Note: the PDK is modified. The flow below ran on IHP SG13G2 with a modified .lib file, in which the cells' delays, pin capacitances and power were randomly rescaled. The results are therefore not those of the original IHP SG13G2. The other PDK files (.lef, .gds, wire RC) are unchanged.

$ cat src/rtl/dmux8_scatter_ctrl_pkg.sv
// Shared constants for the dmux8 scatter sequencer.
// Destination count, select width and state encodings.
package scatter_pkg;

   localparam int DEST_COUNT = 8;
   localparam int SEL_WIDTH  = 3;

   localparam logic [0:0] ST_IDLE = 1'b0;
   localparam logic [0:0] ST_SEND = 1'b1;

endpackage

$ cat src/rtl/dmux8_scatter_ctrl_if.sv
// Producer and consumer handshake bundle of the scatter sequencer.
// slave is the controller side, master is the producer/consumer side.
interface dmux8_scatter_ctrl_if #(
   parameter int BUS_WIDTH = 8
);

   logic                 in_valid;
   logic                 in_ready;
   logic [BUS_WIDTH-1:0] in_data;
   logic [7:0]           in_mask;
   logic [BUS_WIDTH-1:0] out_data0;
   logic [BUS_WIDTH-1:0] out_data1;
   logic [BUS_WIDTH-1:0] out_data2;
   logic [BUS_WIDTH-1:0] out_data3;
   logic [BUS_WIDTH-1:0] out_data4;
   logic [BUS_WIDTH-1:0] out_data5;
   logic [BUS_WIDTH-1:0] out_data6;
   logic [BUS_WIDTH-1:0] out_data7;
   logic [7:0]           out_valid;
   logic [7:0]           dest_ready;

   modport slave (
      input  in_valid, in_data, in_mask, dest_ready,
      output in_ready, out_valid,
      output out_data0, out_data1, out_data2, out_data3,
      output out_data4, out_data5, out_data6, out_data7
   );

   modport master (
      output in_valid, in_data, in_mask, dest_ready,
      input  in_ready, out_valid,
      input  out_data0, out_data1, out_data2, out_data3,
      input  out_data4, out_data5, out_data6, out_data7
   );

endinterface

$ cat src/rtl/dmux8.sv
// 1-to-8 demultiplexer: the selected output carries d, all others are 0.
// Purely combinational.
module dmux8 #(
   parameter int BUS_WIDTH = 8
) (
   input  logic [BUS_WIDTH-1:0] d,
   input  logic [2:0]           sel,
   output logic [BUS_WIDTH-1:0] y0,
   output logic [BUS_WIDTH-1:0] y1,
   output logic [BUS_WIDTH-1:0] y2,
   output logic [BUS_WIDTH-1:0] y3,
   output logic [BUS_WIDTH-1:0] y4,
   output logic [BUS_WIDTH-1:0] y5,
   output logic [BUS_WIDTH-1:0] y6,
   output logic [BUS_WIDTH-1:0] y7
);

   always_comb begin
      y0 = '0;
      y1 = '0;
      y2 = '0;
      y3 = '0;
      y4 = '0;
      y5 = '0;
      y6 = '0;
      y7 = '0;
      unique case (sel)
         3'd0: y0 = d;
         3'd1: y1 = d;
         3'd2: y2 = d;
         3'd3: y3 = d;
         3'd4: y4 = d;
         3'd5: y5 = d;
         3'd6: y6 = d;
         3'd7: y7 = d;
         default: y0 = d;
      endcase
   end

endmodule

$ cat src/rtl/dmux8_scatter_ctrl_lowest_set8.sv
// Lowest-set-bit priority encoder over 8 bits.
// idx is 0 and none is high when the mask is empty.
module lowest_set8
   import scatter_pkg::*;
(
   input  logic [DEST_COUNT-1:0] mask,
   output logic [SEL_WIDTH-1:0]  idx,
   output logic                  none
);

   // Scan downward so the lowest set bit is the last one written.
   always_comb begin
      idx  = '0;
      none = 1'b1;
      for (int i = DEST_COUNT - 1; i >= 0; i--) begin
         if (mask[i]) begin
            idx  = SEL_WIDTH'(i);
            none = 1'b0;
         end
      end
   end

endmodule

$ cat src/rtl/dmux8_scatter_ctrl.sv
// Scatters one word to every destination in a mask, lowest first,
// with a per-destination handshake and an optional stall timeout.
module dmux8_scatter_ctrl
   import scatter_pkg::*;
#(
   parameter int BUS_WIDTH = 8,
   parameter int TIMEOUT   = 15
) (
   input  logic                 clk,
   input  logic                 rst_n,
   dmux8_scatter_ctrl_if.slave  bus,
   output logic [SEL_WIDTH-1:0] sel,
   output logic                 busy,
   output logic                 done,
   output logic [7:0]           skipped_mask
);

   localparam bit         TMO_EN   = (TIMEOUT != 0);
   localparam logic [7:0] TMO_LAST = TMO_EN ? 8'(TIMEOUT - 1) : 8'd0;

   logic [0:0]            state_q;
   logic [BUS_WIDTH-1:0]  data_q;
   logic [DEST_COUNT-1:0] pend_q;
   logic [SEL_WIDTH-1:0]  sel_q;
   logic [7:0]            wait_q;
   logic [DEST_COUNT-1:0] skip_q;
   logic                  done_q;

   logic [SEL_WIDTH-1:0]  acc_idx;
   logic                  acc_none;
   logic [SEL_WIDTH-1:0]  adv_idx;
   logic                  adv_none;
   logic [DEST_COUNT-1:0] cur_bit;
   logic [DEST_COUNT-1:0] pend_rem;
   logic                  hit;
   logic                  tmo;
   logic                  step;
   logic [BUS_WIDTH-1:0]  dmux_in;

   assign cur_bit  = DEST_COUNT'(1) << sel_q;
   assign pend_rem = pend_q & ~cur_bit;
   assign hit      = |(bus.dest_ready & cur_bit);
   assign tmo      = TMO_EN && (wait_q == TMO_LAST);
   assign step     = hit | tmo;

   lowest_set8 u_acc (
      .mask (bus.in_mask),
      .idx  (acc_idx),
      .none (acc_none)
   );

   lowest_set8 u_adv (
      .mask (pend_rem),
      .idx  (adv_idx),
      .none (adv_none)
   );

   always_ff @(posedge clk or negedge rst_n) begin
      if (!rst_n) begin
         state_q <= ST_IDLE;
         data_q  <= '0;
         pend_q  <= '0;
         sel_q   <= '0;
         wait_q  <= '0;
         skip_q  <= '0;
         done_q  <= 1'b0;
      end else begin
         done_q <= 1'b0;
         unique case (state_q)
            ST_IDLE: begin
               if (bus.in_valid) begin
                  data_q <= bus.in_data;
                  skip_q <= '0;
                  if (acc_none) begin
                     done_q <= 1'b1;
                  end else begin
                     pend_q  <= bus.in_mask;
                     sel_q   <= acc_idx;
                     wait_q  <= '0;
                     state_q <= ST_SEND;
                  end
               end
            end
            ST_SEND: begin
               if (step) begin
                  pend_q <= pend_rem;
                  wait_q <= '0;
                  sel_q  <= adv_idx;
                  if (!hit) skip_q[sel_q] <= 1'b1;
                  if (adv_none) begin
                     state_q <= ST_IDLE;
                     done_q  <= 1'b1;
                  end
               end else begin
                  wait_q <= wait_q + 8'd1;
               end
            end
            default: state_q <= ST_IDLE;
         endcase
      end
   end

   assign busy         = (state_q == ST_SEND);
   assign bus.in_ready = (state_q == ST_IDLE);
   assign sel          = sel_q;
   assign done         = done_q;
   assign skipped_mask = skip_q;

   // Outside SEND the dmux sees 0, so idle outputs are quiet.
   assign dmux_in = busy ? data_q : '0;

   dmux8 #(.BUS_WIDTH(BUS_WIDTH)) u_data (
      .d   (dmux_in),
      .sel (sel_q),
      .y0  (bus.out_data0),
      .y1  (bus.out_data1),
      .y2  (bus.out_data2),
      .y3  (bus.out_data3),
      .y4  (bus.out_data4),
      .y5  (bus.out_data5),
      .y6  (bus.out_data6),
      .y7  (bus.out_data7)
   );

   dmux8 #(.BUS_WIDTH(1)) u_valid (
      .d   (busy),
      .sel (sel_q),
      .y0  (bus.out_valid[0]),
      .y1  (bus.out_valid[1]),
      .y2  (bus.out_valid[2]),
      .y3  (bus.out_valid[3]),
      .y4  (bus.out_valid[4]),
      .y5  (bus.out_valid[5]),
      .y6  (bus.out_valid[6]),
      .y7  (bus.out_valid[7])
   );

endmodule

$ cat src/flat_wrapper.sv
// flat-port wrapper written by rule: the top's interface ports become plain ports
module dmux8_scatter_ctrl_flat import scatter_pkg::*;
#(
   parameter int BUS_WIDTH = 8,
   parameter int TIMEOUT   = 15
)
  (clk, rst_n, sel, busy, done, skipped_mask, bus_in_valid, bus_in_data, bus_in_mask, bus_dest_ready, bus_in_ready, bus_out_valid, bus_out_data0, bus_out_data1, bus_out_data2, bus_out_data3, bus_out_data4, bus_out_data5, bus_out_data6, bus_out_data7);
  dmux8_scatter_ctrl_if #(.BUS_WIDTH(BUS_WIDTH)) bus_i ();
  input  logic clk;
  input  logic rst_n;
  output logic [SEL_WIDTH-1:0] sel;
  output logic busy;
  output logic done;
  output logic [7:0] skipped_mask;
  input wire logic [$bits(bus_i.in_valid)-1:0] bus_in_valid;
  input wire logic [$bits(bus_i.in_data)-1:0] bus_in_data;
  input wire logic [$bits(bus_i.in_mask)-1:0] bus_in_mask;
  input wire logic [$bits(bus_i.dest_ready)-1:0] bus_dest_ready;
  output wire logic [$bits(bus_i.in_ready)-1:0] bus_in_ready;
  output wire logic [$bits(bus_i.out_valid)-1:0] bus_out_valid;
  output wire logic [$bits(bus_i.out_data0)-1:0] bus_out_data0;
  output wire logic [$bits(bus_i.out_data1)-1:0] bus_out_data1;
  output wire logic [$bits(bus_i.out_data2)-1:0] bus_out_data2;
  output wire logic [$bits(bus_i.out_data3)-1:0] bus_out_data3;
  output wire logic [$bits(bus_i.out_data4)-1:0] bus_out_data4;
  output wire logic [$bits(bus_i.out_data5)-1:0] bus_out_data5;
  output wire logic [$bits(bus_i.out_data6)-1:0] bus_out_data6;
  output wire logic [$bits(bus_i.out_data7)-1:0] bus_out_data7;
  assign bus_i.in_valid = bus_in_valid;
  assign bus_i.in_data = bus_in_data;
  assign bus_i.in_mask = bus_in_mask;
  assign bus_i.dest_ready = bus_dest_ready;
  assign bus_in_ready = bus_i.in_ready;
  assign bus_out_valid = bus_i.out_valid;
  assign bus_out_data0 = bus_i.out_data0;
  assign bus_out_data1 = bus_i.out_data1;
  assign bus_out_data2 = bus_i.out_data2;
  assign bus_out_data3 = bus_i.out_data3;
  assign bus_out_data4 = bus_i.out_data4;
  assign bus_out_data5 = bus_i.out_data5;
  assign bus_out_data6 = bus_i.out_data6;
  assign bus_out_data7 = bus_i.out_data7;
  dmux8_scatter_ctrl #(.BUS_WIDTH(BUS_WIDTH), .TIMEOUT(TIMEOUT)) u_core (.clk(clk), .rst_n(rst_n), .bus(bus_i), .sel(sel), .busy(busy), .done(done), .skipped_mask(skipped_mask));
endmodule
$ cat config.mk
export PLATFORM = ihp-sg13g2
export DESIGN_NAME = dmux8_scatter_ctrl_flat
export DESIGN_NICKNAME = d
export VERILOG_FILES = /design/src/rtl/dmux8_scatter_ctrl_pkg.sv /design/src/rtl/dmux8_scatter_ctrl_if.sv /design/src/rtl/dmux8.sv /design/src/rtl/dmux8_scatter_ctrl_lowest_set8.sv /design/src/rtl/dmux8_scatter_ctrl.sv /design/src/flat_wrapper.sv
export SDC_FILE = /design/constraint.sdc
export NUM_CORES = 1
export LEC_CHECK = 0
export BUFFER_PORTS_ARGS = -buffer_cell sg13g2_buf_2
export CAP_MARGIN = 20
export CORE_MARGIN = 20
export CORE_UTILIZATION = 45
export DETAILED_ROUTE_END_ITERATION = 7
export HOLD_SLACK_MARGIN = 0.12
export LIB_FILES = /design/modified/sg13g2_stdcell_typ_1p20V_25C.lib
export PLACE_DENSITY = 0.8
export SETUP_SLACK_MARGIN = 0.4
export SLEW_MARGIN = 5
export SYNTH_ARGS = -nofsm -noshare
export SYNTH_HDL_FRONTEND = slang
export SYNTH_SLANG_ARGS = --single-unit
$ cat constraint.sdc
create_clock -name clk -period 4.1 [get_ports clk]
set_clock_uncertainty 0.2 [all_clocks]
set_input_delay 0.205 -clock clk [delete_from_list [all_inputs] [get_ports clk]]
set_output_delay 0.205 -clock clk [all_outputs]
set_load 0.05 [all_outputs]
$ cat ihp-sg13g2_excerpts/config.mk
# From ihp-sg13g2/config.mk (excerpt)
# The design's config.mk overrides what is set with ?=.
export DONT_USE_CELLS += \
sg13g2_lgcp_1 \
sg13g2_sighold \
sg13g2_slgcp_1 \
sg13g2_dfrbp_2
export IO_PLACER_V ?= Metal2
export IO_PLACER_H ?= Metal3
export MIN_ROUTING_LAYER    ?= Metal2
export MAX_ROUTING_LAYER    ?= Metal5
$ cat ihp-sg13g2_excerpts/tech.lef
# From ihp-sg13g2/lef/sg13g2_tech.lef (excerpt)
LAYER Metal2
  TYPE ROUTING ;
  DIRECTION VERTICAL ;
  PITCH 0.48 ;
  WIDTH 0.20 ;
END Metal2
LAYER Metal3
  TYPE ROUTING ;
  DIRECTION HORIZONTAL ;
  PITCH 0.42 ;
  WIDTH 0.20 ;
END Metal3
LAYER Metal4
  TYPE ROUTING ;
  DIRECTION VERTICAL ;
  PITCH 0.48 ;
  WIDTH 0.20 ;
END Metal4
LAYER Metal5
  TYPE ROUTING ;
  DIRECTION HORIZONTAL ;
  PITCH 0.42 ;
  WIDTH 0.20 ;
END Metal5
# From ihp-sg13g2/lef/sg13g2_stdcell.lef (excerpt)
SITE CoreSite
  CLASS CORE ;
  SIZE 0.48 BY 3.78 ;
END CoreSite
$ cat ihp-sg13g2_excerpts/setRC.tcl
# From ihp-sg13g2/setRC.tcl (excerpt)
# kohm/um and pF/um, for estimates until the routed wires are extracted.
set_layer_rc -layer Metal2 -resistance 2.53519E-03 -capacitance 1.69121E-04
set_layer_rc -layer Metal3 -resistance 1.54329E-03 -capacitance 1.82832E-04
set_layer_rc -layer Metal4 -resistance 6.31424E-04 -capacitance 1.66454E-04
set_layer_rc -layer Metal5 -resistance 6.84051E-04 -capacitance 8.57431E-05
set_wire_rc -signal -resistance 2.07259E-03 -capacitance 1.73072E-04
set_wire_rc -clock -resistance 2.48603E-03 -capacitance 1.44812E-04
$ cat ihp-sg13g2_excerpts/modified/cells.lib
/* modified .lib: these are not the original PDK's values */
/* Excerpt of the modified library that the flow read. Cells: for some kinds of gate, the type with
   the most total area after synthesis of run 1. Some cells of the worst setup path after layout of
   run 1 are included. Some of that path's arcs have their delay table, with only the index points
   near the path's slews and loads. The other tables are samples, cut to their first index points.
   Other cells, attributes and tables are omitted. */
/* /design/modified/sg13g2_stdcell_typ_1p20V_25C.lib (modified) */
library (sg13g2_stdcell_typ_1p20V_25C) {
  delay_model : table_lookup;
  capacitive_load_unit (1,pf);
  leakage_power_unit : "1pW";
  time_unit : "1ns";
  voltage_unit : "1V";
  nom_voltage : 1.2;
  power_lut_template (POWER_7x7ds1) {
    variable_1 : input_transition_time;
    variable_2 : total_output_net_capacitance;
  }
  lu_table_template (TIMING_DELAY_7x7ds1) {
    variable_1 : input_net_transition;
    variable_2 : total_output_net_capacitance;
  }
  power_lut_template (passive_POWER_7x1ds1) {
    variable_1 : input_transition_time;
  }
  cell (sg13g2_a21oi_1) {
    area : 9.072;
    cell_leakage_power : 88.1473;
    pin (Y) {
      direction : "output";
      function : "!((A1*A2)+B1)";
      timing () {
        related_pin : "A2";
        timing_sense : negative_unate;
        timing_type : combinational;
        cell_fall (TIMING_DELAY_7x7ds1) {
          index_1 ("0.174, 0.3294");
          index_2 ("0.001, 0.0234");
          values ( \
            "0.0960287, 0.218319", \
            "0.123675, 0.27432" \
          );
        }
      }
    }
    pin (A1) {
      direction : "input";
      capacitance : 0.00358656;
    }
    pin (A2) {
      direction : "input";
      capacitance : 0.00362889;
    }
    pin (B1) {
      direction : "input";
      capacitance : 0.00342517;
    }
  }
  cell (sg13g2_and2_1) {
    area : 9.072;
    cell_leakage_power : 66.0528;
    pin (X) {
      direction : "output";
      function : "(A*B)";
      timing () {
        related_pin : "A";
        timing_sense : positive_unate;
        timing_type : combinational;
        cell_rise (TIMING_DELAY_7x7ds1) {
          index_1 ("0.0186, 0.0966, 0.174");
          index_2 ("0.001, 0.0234, 0.039");
          values ( \
            "0.0629826, 0.128328, 0.169846", \
            "0.0935628, 0.159833, 0.201278", \
            "0.11363, 0.180685, 0.222346" \
          );
        }
      }
      internal_power () {
        related_pin : "B";
        rise_power (POWER_7x7ds1) {
          index_1 ("0.0186, 0.0966, 0.174");
          index_2 ("0.001, 0.0234, 0.039");
          values ( \
            "0.0110453, 0.0116142, 0.0116175", \
            "0.0106969, 0.0112061, 0.0113423", \
            "0.0106334, 0.0110579, 0.011107" \
          );
        }
      }
    }
    pin (A) {
      direction : "input";
      capacitance : 0.00292394;
    }
    pin (B) {
      direction : "input";
      capacitance : 0.00291654;
    }
  }
  cell (sg13g2_buf_1) {
    area : 7.2576;
    cell_leakage_power : 69.4997;
    pin (X) {
      direction : "output";
      function : "A";
    }
    pin (A) {
      direction : "input";
      capacitance : 0.0026029;
    }
  }
  cell (sg13g2_dfrbpq_1) {
    area : 48.9888;
    cell_leakage_power : 229.732;
    pin (Q) {
      direction : "output";
      function : "IQ";
      timing () {
        related_pin : "CLK";
        timing_sense : non_unate;
        timing_type : rising_edge;
        cell_rise (TIMING_DELAY_7x7ds1) {
          index_1 ("0.0186, 0.0966");
          index_2 ("0.001, 0.0234, 0.039");
          values ( \
            "0.0984766, 0.13958, 0.166869", \
            "0.122146, 0.163612, 0.190974" \
          );
        }
      }
    }
    pin (CLK) {
      direction : "input";
      capacitance : 0.00324053;
      internal_power () {
        rise_power (passive_POWER_7x1ds1) {
          index_1 ("0.0186, 0.0966, 0.174");
          values ( \
            "0.0180063, 0.0173766, 0.0174196" \
          );
        }
      }
    }
    pin (D) {
      direction : "input";
      capacitance : 0.00166096;
    }
    pin (RESET_B) {
      direction : "input";
      capacitance : 0.00595139;
    }
    ff (IQ,IQN) {
      clear : "RESET_B'";
      clocked_on : "CLK";
      next_state : "D";
    }
  }
  cell (sg13g2_dlygate4sd3_1) {
    area : 16.3296;
    pin (X) {
      direction : "output";
      function : "A";
      timing () {
        related_pin : "A";
        timing_sense : positive_unate;
        timing_type : combinational;
        cell_fall (TIMING_DELAY_7x7ds1) {
          index_1 ("0.0186, 0.0966");
          index_2 ("0.001, 0.0234");
          values ( \
            "0.297912, 0.362753", \
            "0.333722, 0.398544" \
          );
        }
      }
    }
    pin (A) {
      direction : "input";
      capacitance : 0.00172701;
    }
  }
  cell (sg13g2_inv_1) {
    area : 5.4432;
    cell_leakage_power : 48.5125;
    pin (Y) {
      direction : "output";
      function : "!(A)";
      timing () {
        related_pin : "A";
        timing_sense : negative_unate;
        timing_type : combinational;
        cell_rise (TIMING_DELAY_7x7ds1) {
          index_1 ("0.0186, 0.0966");
          index_2 ("0.001, 0.0234");
          values ( \
            "0.0143953, 0.0594278", \
            "0.0278834, 0.0891653" \
          );
        }
      }
    }
    pin (A) {
      direction : "input";
      capacitance : 0.00229396;
    }
  }
  cell (sg13g2_mux2_1) {
    area : 18.144;
    cell_leakage_power : 172.437;
    pin (X) {
      direction : "output";
      function : "(!S*A0)+(S*A1)";
      timing () {
        related_pin : "A0";
        timing_sense : positive_unate;
        timing_type : combinational;
        cell_rise (TIMING_DELAY_7x7ds1) {
          index_1 ("0.0186, 0.0966");
          index_2 ("0.001, 0.0234, 0.039");
          values ( \
            "0.0909821, 0.172309, 0.223429", \
            "0.13188, 0.213591, 0.264821" \
          );
        }
      }
      internal_power () {
        related_pin : "S";
        rise_power (POWER_7x7ds1) {
          index_1 ("0.0186, 0.0966");
          index_2 ("0.001, 0.0234, 0.039");
          values ( \
            "0.00998445, 0.0104031, 0.0104334", \
            "0.00988397, 0.0102814, 0.0103456" \
          );
        }
      }
    }
    pin (A0) {
      direction : "input";
      capacitance : 0.00333666;
    }
    pin (A1) {
      direction : "input";
      capacitance : 0.00346153;
    }
    pin (S) {
      direction : "input";
      capacitance : 0.00606037;
    }
  }
  cell (sg13g2_nand2_1) {
    area : 7.2576;
    cell_leakage_power : 39.8103;
    pin (Y) {
      direction : "output";
      function : "!(A*B)";
    }
    pin (A) {
      direction : "input";
      capacitance : 0.00288593;
    }
    pin (B) {
      direction : "input";
      capacitance : 0.00297812;
    }
  }
  cell (sg13g2_nand3_1) {
    area : 9.072;
    pin (Y) {
      direction : "output";
      function : "!(A*B*C)";
      timing () {
        related_pin : "A";
        timing_sense : negative_unate;
        timing_type : combinational;
        cell_fall (TIMING_DELAY_7x7ds1) {
          index_1 ("0.0186, 0.0966, 0.174, 0.3294");
          index_2 ("0.001, 0.0234, 0.039");
          values ( \
            "0.0496404, 0.203675, 0.308836", \
            "0.0784453, 0.245302, 0.351062", \
            "0.0967655, 0.285132, 0.392985", \
            "0.122205, 0.351664, 0.47022" \
          );
        }
      }
    }
    pin (A) {
      direction : "input";
      capacitance : 0.00287977;
    }
    pin (B) {
      direction : "input";
      capacitance : 0.00300949;
    }
    pin (C) {
      direction : "input";
      capacitance : 0.00297917;
    }
  }
  cell (sg13g2_nor2_1) {
    area : 7.2576;
    cell_leakage_power : 43.9495;
    pin (Y) {
      direction : "output";
      function : "!(A+B)";
    }
    pin (A) {
      direction : "input";
      capacitance : 0.00307109;
    }
    pin (B) {
      direction : "input";
      capacitance : 0.00294825;
    }
  }
  cell (sg13g2_nor4_2) {
    area : 21.7728;
    pin (Y) {
      direction : "output";
      function : "!(A+B+C+D)";
      timing () {
        related_pin : "A";
        timing_sense : negative_unate;
        timing_type : combinational;
        cell_rise (TIMING_DELAY_7x7ds1) {
          index_1 ("0.0186, 0.0966, 0.174");
          index_2 ("0.001, 0.0468");
          values ( \
            "0.116764, 0.40542", \
            "0.143493, 0.432726", \
            "0.16098, 0.453237" \
          );
        }
      }
    }
    pin (A) {
      direction : "input";
      capacitance : 0.00581647;
    }
    pin (B) {
      direction : "input";
      capacitance : 0.00577433;
    }
    pin (C) {
      direction : "input";
      capacitance : 0.00572878;
    }
    pin (D) {
      direction : "input";
      capacitance : 0.00558931;
    }
  }
  cell (sg13g2_o21ai_1) {
    area : 9.072;
    cell_leakage_power : 86.1152;
    pin (Y) {
      direction : "output";
      function : "!((A1+A2)*B1)";
      timing () {
        related_pin : "A2";
        timing_sense : negative_unate;
        timing_type : combinational;
        cell_rise (TIMING_DELAY_7x7ds1) {
          index_1 ("0.0186, 0.0966");
          index_2 ("0.001, 0.0234, 0.039");
          values ( \
            "0.0444477, 0.164437, 0.246039", \
            "0.066802, 0.191514, 0.273384" \
          );
        }
      }
    }
    pin (A1) {
      direction : "input";
      capacitance : 0.00374242;
    }
    pin (A2) {
      direction : "input";
      capacitance : 0.00370807;
    }
    pin (B1) {
      direction : "input";
      capacitance : 0.00356269;
    }
  }
  cell (sg13g2_or2_1) {
    area : 9.072;
    cell_leakage_power : 49.4048;
    pin (X) {
      direction : "output";
      function : "(A+B)";
      timing () {
        related_pin : "A";
        timing_sense : positive_unate;
        timing_type : combinational;
        cell_rise (TIMING_DELAY_7x7ds1) {
          index_1 ("0.0186, 0.0966");
          index_2 ("0.001, 0.0234");
          values ( \
            "0.0366384, 0.0795216", \
            "0.0607948, 0.104018" \
          );
        }
      }
    }
    pin (A) {
      direction : "input";
      capacitance : 0.00251812;
    }
    pin (B) {
      direction : "input";
      capacitance : 0.00234306;
    }
  }
  cell (sg13g2_xnor2_1) {
    area : 14.5152;
    cell_leakage_power : 103.227;
    pin (Y) {
      direction : "output";
      function : "!(A^B)";
      timing () {
        related_pin : "A";
        timing_sense : non_unate;
        timing_type : combinational;
        cell_rise (TIMING_DELAY_7x7ds1) {
          index_1 ("0.0186, 0.0966");
          index_2 ("0.001, 0.0234, 0.039");
          values ( \
            "0.0342695, 0.117441, 0.174099", \
            "0.0516208, 0.137707, 0.194594" \
          );
        }
      }
    }
    pin (A) {
      direction : "input";
      capacitance : 0.00460987;
    }
    pin (B) {
      direction : "input";
      capacitance : 0.00417241;
    }
  }
}
(results with the modified .lib)
* Word-level counts from Yosys, hierarchy flattened *
Cells that the tools add are included.

storage, ports and cells
  logic and storage cells = 113
  output and inout port bits = 86
  bits of input ports = 27
  register bits = 37

operators by class
  $add $sub $neg = 1
  shift-type cells = 1
  muxes and demuxes = 77
  reduce and logical (&&, ||, !) cells = 7
  bitwise logic cells = 6
  order comparisons = 2
  eq/ne operators = 12

operators with widths
  cell                                                                                 count
  8-bit 2-to-1 mux                                                                     18
  3-bit 2-to-1 mux                                                                     19
  8-bit case mux with 2 select lines                                                   3
  1-bit 2-to-1 mux                                                                     33
  8-bit bitwise AND                                                                    2
  3-bit == test, second input constant                                                 4
  8-bit by 1-bit adder with 8-bit output, second input constant                        1
  8-bit by 4-bit == test with 1-bit output, second input constant                      1
  2-bit != test, second input constant                                                 4
  8-bit NOT                                                                            1
  8-bit OR                                                                             1
  8-bit OR reduction                                                                   1
  1-bit by 3-bit left shift with 8-bit output, first input constant                    1
  3-bit by 2-bit == test with 1-bit output, second input constant                      2
  3-bit case mux with 2 select lines                                                   1
  3-bit AND reduction                                                                  2
  3-bit by 4-bit < comparator with 1-bit output, second input constant                 1
  1-bit case mux with 2 select lines                                                   2
  2-bit AND reduction                                                                  2
  1-bit demux with 3-bit select                                                        1
  3-bit by 1-bit == test with 1-bit output, second input constant                      1
  3-bit by 1-bit greater-or-equal comparator with 1-bit output, second input constant  1
  3-bit zero test                                                                      1
  1-bit logical AND                                                                    1
  other kinds (2)                                                                      2

* Logic depth before layout (Yosys ltp) *
Gate-level depths: netlist of run 1.

  depth in word-level cells = 14
  gate-level depth with buffers = 8
  gate-level depth less buffers = 6

* Cells and area by module *
A second synthesis of run 1 with hierarchy kept.

unflattened totals
  cells, all modules = 350
  area total of the unflattened synthesis = 4724.5 um2

by module, submodules not included
  module                   cells each  area an instance (um2)  times used  sequential area each (um2)
  dmux8_scatter_ctrl       215         3521.6                  1           1812.6
  dmux8 at u_core.u_data   90          767.5                   1           0.0
  lowest_set8              16          157.9                   2           0.0
  dmux8 at u_core.u_valid  13          119.8                   1           0.0

* Worst setup path before layout of run 1 *
No wires, ideal clock.

  kind = flip-flop to output port
  start point = reg u_core.sel_q[0] (netlist: u_core.sel[0])
  end point = out bus_out_data5[0]
  data arrival time = 1.105 ns
  buffers on the path = 2
  data required time = 3.695 ns
  setup slack = 2.590 ns
  cell stages (with the launch flop) = 6
  cells stage by stage = dfrbpq_1 buf_8 buf_1 nand2_1 nor2_1 and2_1

on the way
  cells in the longest elaborated chain, start to end = 2

RTL lines
  what                    RTL line                  source
  from (decl)             dmux8_scatter_ctrl.sv:24  logic [SEL_WIDTH-1:0] sel_q;
  from (signal assigned)  dmux8_scatter_ctrl.sv:78  sel_q <= acc_idx;
  from (signal assigned)  dmux8_scatter_ctrl.sv:88  sel_q <= adv_idx;
  3-bit == test           dmux8.sv:27               unique case (sel)
  8-bit 2-to-1 mux        dmux8.sv:27
  to (decl)               flat_wrapper.sv:26        output wire logic [$bits(bus_i.out_data5)-1:0] bus_out_data5;

No other way between the ends.

* Worst setup path in the final report of run 1 *
  start point = in bus_in_mask[3]
  end point = reg u_core.pend_q[7]

on the way
  cells in the longest elaborated chain, start to end = 6

RTL lines
  what                                  RTL line                              source
  from (decl)                           flat_wrapper.sv:17                    input wire logic [$bits(bus_i.in_mask)-1:0] bus_in_mask;
  1-bit 2-to-1 mux (4 in series)        dmux8_scatter_ctrl_lowest_set8.sv:16  if (mask[i]) begin
  2-bit != test (no source line)        -
  3-bit AND reduction (no source line)  -
  to (signal assigned)                  dmux8_scatter_ctrl.sv:77              pend_q <= bus.in_mask;
  to (signal assigned)                  dmux8_scatter_ctrl.sv:86              pend_q <= pend_rem;
  to (decl)                             dmux8_scatter_ctrl.sv:23              logic [DEST_COUNT-1:0] pend_q;

No other way between the ends.
A chain may end at the register's enable or synchronous reset.

* Use of the excerpt's cells after synthesis of run 1 *
cells by type
  cell type                      count  total area (um2)
  dfrbpq_1                       37     1812.6
  and2_1                         72     653.2
  mux2_1                         18     326.6
  o21ai_1                        29     263.1
  nor2_1                         28     203.2
  nand2_1                        23     166.9
  a21oi_1                        16     145.2
  buf_1                          20     145.2
  nand3_1                        10     90.7
  or2_1                          8      72.6
  inv_1                          11     59.9
  xnor2_1                        4      58.1
  nor4_2                         1      21.8
  types not in the excerpt (15)  48     520.5
  all cells                      325    4539.4

* Slew, load and delay along the final worst setup path of run 1 *
Loads are pin plus wire capacitance. Wire resistance can move a delay away from a plain table lookup.

start of the path
  kind = input port to flip-flop
  input arrival = 0.2050 ns

arc by arc
  cell type      timing arc  edges       wire delay to the input (ns)  slew at the input (ns)  output load (pF)  cell delay (ns)
  dlygate4sd3_1  A->X        fall->fall  0.0000                        0.0001                  0.0047            0.3002
  buf_2          A->X        fall->fall  0.0000                        0.0346                  0.0219            0.0802
  nor4_2         A->Y        fall->rise  0.0002                        0.0378                  0.0117            0.1910
  nand3_1        A->Y        rise->fall  0.0002                        0.1629                  0.0154            0.2130
  nand2_1        B->Y        fall->rise  0.0001                        0.1850                  0.0556            0.3048
  a21oi_1        A2->Y       rise->fall  0.0015                        0.2795                  0.0035            0.1304
  dlygate4sd3_1  A->X        fall->fall  0.0000                        0.0755                  0.0041            0.3330
  o21ai_1        A2->Y       fall->rise  0.0000                        0.0332                  0.0019            0.0536
  dlygate4sd3_1  A->X        rise->rise  0.0000                        0.0473                  0.0031            0.3048

end of the path
  data arrival time = 2.1180 ns
  data required time = 4.0185 ns
  setup slack = 1.9005 ns

(results with the modified .lib)
==> metrics.cfg, run 1 <==
[outcome]
outcome = finished clean

[worst_setup_path]
critPathRequiredTime_ps = 4020
r2r_setup_slack_ps = 2230
crit_path_top_delay_cell = dlygate4sd3_1
crit_path_end = u_core.pend_q[7]
cpPeakStageDelay_ps = 330
critPathBufInv = 4
arrival_ps = 2120
r2r-start = u_core.sel[2]
r2r_cells = 9
critical_path_class = in -> reg
crit_path_end_kind = register
cp-start-kind = input port
critPathTopFamily = buffers and inverters
critPathMaxFanout = 8
crit_chain = dlygate4sd3_1 > buf_2 > nor4_2 > nand3_1 > nand2_1 > a21oi_1 > dlygate4sd3_1 > o21ai_1 > dlygate4sd3_1
cp.depth = 9
worstReg2RegEnd = u_core.wait_q[7]
cpMostUsedCell = dlygate4sd3_1
critPathLaunch = bus_in_mask[3]

[route]
vias = 2941
vias_per_cell = 5.77
wl_metal2_mm = 7.45
metal3_length_mm = 5.28
drc = 0
ant_nets = 0
wl_per_cell_um = 26.3
first_pass_iters = 4
dr_wl_metal4_um = 690
drt-total-wl_mm = 13.4
drt_iter0_markers = 203

[layout]
syn_to_final_growth_pct = 45.8
num_antenna_cells = 0
layout-drive-gt1-share = 0.247
layout.nets = 536
final_area_um2 = 6620

[cts]
cts-root-buf = buf_4
clk_latency_ps = 190
clk_path_buf_depth = 2
clkSinkCount = 37
cts_buffers = 9
cts-htree-levels = 3
path_clk_slew_ps = 40
cts_tree = done

[die]
initial_core_util = 0.481
rows = 25
dieArea_um2 = 19700
design.core.area_um2 = 9430
die_w_um = 140
tap-cell-count = 0
fp.dieH_um = 140
io_pins = 113

[timing]
setup_viol = 0
drv_fanout = 0
period_needed_ps = 2200
timing.final.crit_share = 0.536
maxClockFrequency_ghz = 0.455
hold_violations = 0
slew_viol_final = 0
setup_tns_ps = 0
rsz0062_at_grt = no
max_slew.worst_pin.slew_ps = 420
relSlewSlack = 0.833

[grt]
grt_max_degree = 9
overflow = 0
antenna_found_initial = 0
grt_pass1_wl_mm = 20.1
track_usage = 0.0914
grt_pass1_vias = 2921

[placed_design]
place_area_um2 = 5600
portBuffers = 112
post-dp-hpwl_mm = 10.0
gp_congestion = 0.568

[worst_hold_path]
holdCritPathClass = in -> reg

[yosys]
synth_cells = 325
yosysWarnings = 1
avgSynthCellArea_um2 = 14.0
yosysSeqAreaShare = 0.399
synth_cell_types = 28
ys.flop_type = dfrbpq_1
synthTopCellsByArea = dfrbpq_1 40%, and2_1 14%, mux2_1 7.2%, o21ai_1 5.8%, nor2_1 4.5%
synth.most_common_cell = and2_1
synth_common_cells = 72 x and2_1, 37 x dfrbpq_1, 29 x o21ai_1
syn_nets = 352
synth_area_um2 = 4540
synth.largest_area_cell = dfrbpq_1
synth_seq_cells = 37
synth_top_area_frac = 0.399

[power]
clkPwrFrac = 0.095
p_per_area_nw_per_um2 = 428
p_comb_frac = 0.516
ir_drop_mv = 9.46
power_leakage_nw = 116
p_sw_w = 0.000899
power_w = 0.00283
swShare = 0.318
seqPwrFrac = 0.389
internal-power_w = 0.00193

[flow_run]
maxCapViolations = 0

==> sequential cells by signal, indices dropped and copies added (netlist names) <==
register,flops
u_core.done,1
u_core.skipped_mask,8
u_core.busy,1
u_core.pend_q,8
u_core.wait_q,8
u_core.data_q,8
u_core.sel,3
==> routing by layer <==
layer | part of all wire | vias to the layer above | GRT usage
Metal5 | 0.00060 | - | 0
Metal2 | 0.55 | 1365 | 0.248
Metal1 | - | 1470 | -
Metal3 | 0.39 | 104 | 0.130
Metal4 | 0.051 | 2 | 0.00333
==> power by group through the flow <==
| stage | Combinational, W | Sequential, W | Clock [W] |
|---|---|---|---|
| 3_5_place_dp | 0.00125 | 0.00111 | 0 |
| 6_report | 0.00146 | 0.00110 | 0.000268 |
| 4_1_cts | 0.00145 | 0.00110 | 0.000267 |
| 3_3_place_gp | 0.00124 | 0.00111 | 0 |
| 5_1_grt | 0.00153 | 0.00111 | 0.000286 |
| 2_1_floorplan | 0.000838 | 0.00115 | 0 |
==> cells by family after synthesis <==
group,Yosys count,synth area share
compound gates,55,0.117
xor+xnor,7,0.0224
buf+inv,33,0.0524
flops,37,0.399
mux,18,0.0719
simple gates,175,0.337
==> per-stage QoR <==
| stage | setup slack [ps] | std cells | utilization | hold slack (ps) |
|---|---|---|---|---|
| 6_report | 1900 | 510 | 0.702 | 126 |
| 5_1_grt | 1780 | 510 | 0.702 | 125 |
| 4_1_cts | 1950 | 510 | 0.702 | 121 |
| 3_5_place_dp | 2490 | 445 | 0.593 | 2.91 |
| 3_3_place_gp | 2510 | 445 | 0.593 | -0.276 |
| 2_1_floorplan | 2590 | 325 | - | -5.47 |
==> worst reg2reg max path: stages, from the launching register on <==
cell,delay (ps)
dfrbpq_1,150
buf_1,130
nor2_1,90
a22oi_1,160
nand2_1,180
nor2_2,90
buf_1,150
nand2_1,230
o21ai_1,100
dlygate4sd3_1,320
==> cell type report <==
cell class,instances,area (um2)
Clock buffer,12,158
Inverter,11,59.9
Multi-Input combinational cell,255,2490
Sequential cell,37,1810
Fill cell,452,2820
Timing Repair Buffer,195,2100
==> worst min path at each step <==
stage                            from                     end  slack, ps  cells after the start
6_report               bus_in_mask[0]        u_core.pend_q[0]        130                      4
4_1_cts                bus_in_mask[0]        u_core.pend_q[0]        120                      4
3_5_place_dp   u_core.skipped_mask[6]  u_core.skipped_mask[6]          3                      2
2_1_floorplan        u_core.wait_q[7]        u_core.wait_q[7]         -5                      2
3_3_place_gp   u_core.skipped_mask[6]  u_core.skipped_mask[6]       -0.3                      2
5_1_grt                bus_in_mask[0]        u_core.pend_q[0]        130                      4
==> placed cells by master, fill, tap and decap left out, types with 16 or more instances in the layout <==
master	count
nand2_1	23
and2_1	72
mux2_1	18
nor2_1	28
buf_2	115
dlygate4sd3_1	53
o21ai_1	29
dfrbpq_1	37
buf_1	30
a21oi_1	16
==> what timing repair did <==
item / 4_1_cts / 5_1_grt
gates resized for setup: 0 / 0
setup buffers: 0 / 0
hold buffers: 53 / 0
hold endpoints to repair: 33 / 0
No activity file was read; power rests on OpenSTA's default activity.
==> run 2, diff against run 1 <==
- ABC_AREA: not set -> 1
- PLACE_DENSITY: 0.8 -> 0.84
- clock period: 4.1 -> 1.9 ns (I/O delays scaled with it)
(results with the modified .lib)
==> run 2 against run 1 <==
Net effect: wire length increased by 5.6%; non-clock buffer count increased by 20; via count increased by 10%; largest power group unchanged.
==> metrics.cfg, run 2 <==
[layout]
layout-drive-gt1-share = 0.257  ; +0.0102
syn_to_final_growth_pct = 55.4
final_area_um2 = 6860  ; +3.7%
layout_commonest_cell = buf_2
layout.nets = 613  ; +14%
multi_input_area_um2 = 2050  ; -18%
fin_util = 0.734  ; +0.0328
num_antenna_cells = 0  ; unchanged
layout_common_cells = 122 x buf_2, 84 x nand2_1, 80 x inv_1
seq_area_um2 = 1810  ; about the same
nFillCells = 406  ; -10%

[grt]
overflow = 0  ; unchanged
grt_max_degree = 9  ; unchanged
grt_pass1_wl_mm = 20.5  ; +2.3%
metal2_usage = 0.259  ; +0.0109
track_usage = 0.0950  ; +0.00354
use_metal3 = 0.133  ; +0.00316
grt_util_metal4 = 0.00457  ; +0.00124
grt.busiest_layer = Metal2
grt_pass1_vias = 2973  ; +1.8%
antenna_found_initial = 0  ; unchanged

[yosys]
yosysWarnings = 1  ; unchanged
synth_area_um2 = 4420  ; -2.7%
synth.most_common_cell = nand2_1
synth_cell_types = 27  ; -3.6%
syn_nets = 401  ; +14%
synthMuxAreaShare = 0  ; -0.0719
synth-xor-area-share = 0.0197  ; -0.00266
synth_comb_area_leader = simple AND/OR/NAND/NOR gates
synthTopCellsByArea = dfrbpq_1 41%, nand2_1 14%, o21ai_1 12%, inv_1 10%, nor2_1 8.7%
yosysSeqAreaShare = 0.410  ; +0.0111
synth_seq_cells = 37  ; unchanged
synth_cells = 374  ; +15%
ys.flop_type = dfrbpq_1
synth_common_cells = 85 x nand2_1, 81 x inv_1, 56 x o21ai_1
synthSimpleGateAreaFrac = 0.312  ; -0.0251
synth_top_area_frac = 0.410  ; +0.0111
avgSynthCellArea_um2 = 11.8  ; -15%
synth.largest_area_cell = dfrbpq_1
synth-compound-area-share = 0.126  ; +0.00864

[outcome]
outcome = finished clean

[cts]
cts_tree = done
path_clk_slew_ps = 40  ; about the same
clk_latency_ps = 190  ; about the same
cts-root-buf = buf_4
clkSinkCount = 37  ; unchanged
cts-htree-levels = 3  ; unchanged
clk_path_buf_depth = 2  ; unchanged
cts_buffers = 9  ; unchanged

[die]
fp.dieH_um = 139  ; -0.98%
tap-cell-count = 0  ; unchanged
initial_core_util = 0.473  ; -0.00853
die_w_um = 139  ; -0.98%
design.core.area_um2 = 9340  ; -0.96%
rows = 25  ; unchanged
io_pins = 113  ; unchanged
dieArea_um2 = 19300  ; -1.9%

[timing]
setup_tns_ps = 0  ; unchanged
max_slew.worst_pin.slew_ps = 245  ; -175 ps
maxClockFrequency_ghz = 0.678
timing.final.crit_share = 0.776
relSlewSlack = 0.902  ; +0.0698
slew_viol_final = 0  ; unchanged
hold_violations = 0  ; unchanged
period_needed_ps = 1480
setup_viol = 0  ; unchanged
setup_slack_ps = 425  ; -1480 ps
rsz0062_at_grt = yes
drv_fanout = 0  ; unchanged

[power]
power_leakage_nw = 112  ; -3.4%
power_w = 0.00587  ; +110%
ir_drop_mv = 13.3  ; +40%
p_per_area_nw_per_um2 = 856  ; +100%

[route]
drt_iter0_markers = 215  ; +5.9%
wl_per_cell_um = 24.2  ; -8.2%
vias_per_cell = 5.53  ; -4.0%
ant_nets = 0  ; unchanged
drc = 0  ; unchanged
drt-total-wl_mm = 14.2  ; +5.6%
first_pass_iters = 4  ; unchanged
vias = 3249  ; +10%

[worst_setup_path]
cp-start-kind = register
critical_path_class = reg -> out
critPathMaxFanout = 8  ; unchanged
crit_path_end_kind = output port
critPathRequiredTime_ps = 1600  ; -2420 ps
arrival_ps = 1180  ; -940 ps

[flow_run]
maxCapViolations = 0  ; unchanged

[worst_hold_path]
holdCritPathClass = reg -> reg

[placed_design]
gp_congestion = 0.578  ; +1.7%
post-dp-hpwl_mm = 10.0  ; +0.15%
place_area_um2 = 5450  ; -2.7%
pre_cts_ws_ps = 490  ; -2000 ps
portBuffers = 112  ; unchanged

==> run 2: worst paths after layout <==
kind	start	end	depth (start not counted)	slack, ps
worst max-delay path	u_core.sel[0]	bus_out_data4[4]	7	420
worst min-delay path	u_core.wait_q[7]	u_core.wait_q[7]	2	10
worst max register to register	u_core.sel[0]	u_core.busy	8	430
worst min register to register	u_core.wait_q[7]	u_core.wait_q[7]	2	10
max in group asynchronous	rst_n	u_core.data_q[3]	4	880
min in group asynchronous	rst_n	u_core.pend_q[4]	2	170
==> run 2: per-layer routing <==
layer / vias up / routed length (um) / share of wire
Metal5: - / 0 / 0
Metal4: 0 / 1030 / 0.073
Metal3: 148 / 5760 / 0.41
Metal2: 1515 / 7390 / 0.52
Metal1: 1586 / - / -
==> run 2: stage by stage <==
stage	hold slack (ps)	cells
3_3_place_gp	-3.08	491
3_5_place_dp	-1.89	491
5_1_grt	34.6	587
2_1_floorplan	-43.9	374
6_report	11.3	587
4_1_cts	10.7	570
==> run 2: cell type report <==
| class | instances | area share |
|---|---|---|
| clock buffer | 12 | 0.0230 |
| inverter | 83 | 0.0672 |
| multi-input combinational | 240 | 0.299 |
| sequential | 37 | 0.264 |
| timing repair buffer | 215 | 0.347 |
==> run 2: repair_timing <==
action	in CTS	in global routing
endpoints found under the setup margin	10	81
hold buffers	65	1
hold endpoints to repair	59	2
gates resized for setup	1	17
setup buffers	2	16
pin swaps	1	7
==> run 2: critical path: stages, from the launching register on <==
cell	delay (ps)
dfrbpq_2	150
inv_4	30
buf_1	100
nand3_1	230
nor2_1	140
inv_1	120
nor2_1	90
buf_2	140
==> run 2: cells by family after synthesis <==
logic type / Yosys count
XOR/XNOR: 6
flip-flops: 37
AND/OR/NAND/NOR: 173
AO/OA/AOI/OAI: 61
buffers and inverters: 97
==> run 2: power breakdown <==
part	switching (W)	internal, W
registers	0.000119	0.00225
clock network	0.000204	0.000374
logic	0.00150	0.00142
==> run 3, diff against run 2 <==
- PLACE_DENSITY: 0.84 -> 0.81
- clock period: 1.9 -> 1.4 ns (I/O delays scaled with it)
(results with the modified .lib)
==> run 3 against run 2 <==
Net effect: the run now ends with negative hold slack, negative setup slack unresolved; clock-buffer cell count stayed put; worst setup slack worse by 530 ps; flip-flop and latch count stayed put; highest routed layer is now Metal5; sequential share of layout area is 5.4 points lower; critical path type is now reg -> reg; via count grew 36%; largest cell class unchanged; sequential power increased by 41%; clock power increased by 52%; critical endpoint is now u_core.sel[0]; core utilization grew 19 points.
==> metrics.cfg, run 3 (synthesis results as in run 2) <==
[outcome]
outcome = finished with violations
violations = negative hold slack, negative setup slack

[cts]
cts-htree-levels = 3  ; unchanged
cts_buffers = 9  ; unchanged
path_clk_slew_ps = 50  ; about the same
cts_tree = done
cts-root-buf = buf_4
clk_path_buf_depth = 2  ; unchanged
clk_latency_ps = 200  ; about the same
clkSinkCount = 37  ; unchanged

[timing]
maxClockFrequency_ghz = 0.664
timing.hold.ws_ps = -109  ; -120 ps
max_slew.worst_pin.slew_ps = 286  ; +41.5 ps
rsz0062_at_grt = yes
hold_violations = 6  ; +6
slew_viol_final = 0  ; unchanged
drv_fanout = 0  ; unchanged
period_needed_ps = 1510
setup_viol = 8  ; +8
setup_slack_ps = -105  ; -530 ps
relSlewSlack = 0.886  ; -0.0166
timing.final.crit_share = 1.08

[grt]
grt_pass1_wl_mm = 29.1  ; +41%
grt_pass1_vias = 3581  ; +20%
antenna_found_initial = 1  ; +1
track_usage = 0.141  ; +0.0465
overflow = 0  ; unchanged
grt_max_degree = 9  ; unchanged

[die]
dieArea_um2 = 19300  ; unchanged
io_pins = 113  ; unchanged
design.core.area_um2 = 9340  ; unchanged
initial_core_util = 0.473  ; unchanged
rows = 25  ; unchanged
tap-cell-count = 0  ; unchanged
fp.dieH_um = 139  ; unchanged
die_w_um = 139  ; unchanged

[layout]
layout.nets = 659  ; +7.5%
layout_common_cells = 82 x buf_8, 74 x buf_1, 73 x buf_2
syn_to_final_growth_pct = 96.1
nFillCells = 181  ; -55%
layout-drive-gt1-share = 0.499  ; +0.242
seq_area_um2 = 1820  ; +0.30%
layout_commonest_cell = buf_8
multi_input_area_um2 = 2380  ; +16%

[route]
drc = 0  ; unchanged
drt_iter0_markers = 857  ; +300%
first_pass_iters = 5  ; +1
metal3_length_mm = 8.72  ; +51%
drt-total-wl_mm = 26.1  ; +84%
vias_per_cell = 6.92  ; +25%
wl_metal2_mm = 11.1  ; +50%
ant_nets = 0  ; unchanged
dr_wl_metal4_mm = 6.02  ; +480%
vias = 4414  ; +36%
wl_per_cell_um = 40.9  ; +69%

[worst_setup_path]
r2r-start = u_core.sel[1]
critPathMaxFanout = 5  ; -3
arrival_ps = 1440  ; +260 ps
cp-start-kind = register
critical_path_class = reg -> reg
crit_path_end_kind = register
critPathLaunch = u_core.sel[1]
critPathRequiredTime_ps = 1330  ; -270 ps

[placed_design]
gp_congestion = 0.536  ; -7.2%
post-dp-hpwl_mm = 10.4  ; +4.1%
pre_cts_ws_ps = 65.2  ; -424 ps
portBuffers = 112  ; unchanged

[power]
swShare = 0.344  ; +0.0327
power_leakage_nw = 106  ; -5.1%
internal-power_w = 0.00727  ; +80%
seqPwrFrac = 0.301  ; -0.103
ir_drop_mv = 18.1  ; +36%
clkPwrFrac = 0.079  ; -0.019
p_comb_frac = 0.620  ; +0.122
power_w = 0.0111  ; +88%
p_sw_w = 0.00380  ; +110%
p_per_area_nw_per_um2 = 1280  ; +49%

[worst_hold_path]
holdCritPathClass = in -> reg
hp-start = bus_in_mask[7]

[flow_run]
maxCapViolations = 0  ; unchanged

-- run 3: changes by cell type in the layout (fill, tap and decap cells not counted), moves of 3 or more --
cell / before / now
nor2_2: 8 / 50
nand2_1: 84 / 40
dfrbpq_1: 36 / 33
inv_2: 2 / 32
dfrbpq_2: 1 / 4
buf_4: 10 / 14
inv_1: 80 / 48
buf_8: 0 / 82
nand2_2: 4 / 48
nor2_1: 47 / 5
inv_4: 1 / 7
dlygate4sd3_1: 65 / 28
buf_1: 29 / 74
buf_2: 122 / 73
-- run 3: worst max-delay path, cell delays in order (launching register included) --
cell      delay, ps
dfrbpq_2        150
nand2_2         130
buf_2           120
o21ai_1         170
buf_2           110
o21ai_1          50
nand2_1          60
inv_1            60
o21ai_1         120
a21oi_2          90
o21ai_1         110
inv_1            50
-- run 3: power by group through the flow --
stage	Combinational, W	Clock [W]	Sequential [W]
CTS	0.00559	0.000808	0.00325
global placement	0.00305	0	0.00327
global route	0.00696	0.000903	0.00333
finish	0.00686	0.000877	0.00333
floorplan	0.00212	0	0.00335
detailed placement	0.00311	0	0.00328
-- run 3: per-layer routing --
metal   vias up  share of wire  global-route usage
Metal1     1685              -                   -
Metal2     2060           0.43               0.379
Metal3      602           0.33               0.160
Metal4       67           0.23              0.0630
Metal5        -         0.0085                   0
-- run 3: path summary, 6_finish.rpt --
| check | end | slack (ps) | depth (start not counted) |
|---|---|---|---|
| worst max-delay path | u_core.sel[0] | -110 | 11 |
| worst min-delay path | u_core.pend_q[7] | -110 | 5 |
| worst max register to register | u_core.sel[0] | -110 | 11 |
| worst min register to register | u_core.pend_q[6] | 20 | 2 |
| max in group asynchronous | u_core.data_q[2] | 430 | 4 |
| min in group asynchronous | u_core.pend_q[2] | 130 | 2 |
-- run 3: layout make-up --
cell class	count	area share
Clock inverter	4	0.00251
Clock buffer	12	0.0182
Sequential cell	37	0.210
Timing Repair Buffer	261	0.430
Multi-Input combinational cell	240	0.275
Antenna cell	1	0.000629
Inverter	83	0.0633
-- run 3: through the flow --
| step | area [um2] | setup TNS, ps | instances | util | hold WS, ps |
|---|---|---|---|---|---|
| 6_report | 8660 | -320 | 638 | 0.927 | -109 |
| 3_5_place_dp | 5640 | 0 | 494 | 0.604 | -4.62 |
| 4_1_cts | 8130 | 0 | 594 | 0.870 | -126 |
| 5_1_grt | 8660 | -899 | 638 | 0.927 | -109 |
| 3_3_place_gp | 5640 | 0 | 494 | 0.604 | -7.61 |
| 2_1_floorplan | 4590 | 0 | 374 | - | -68.9 |
-- run 3: repair_timing --
action / CTS / global route
hold endpoints to repair: 50 / 33
setup buffers: 59 / 40
cloned: 0 / 0
pin swaps: 30 / 30
gates resized for setup: 256 / 40
setup endpoints to repair: 110 / 110
hold buffers: 25 / 3
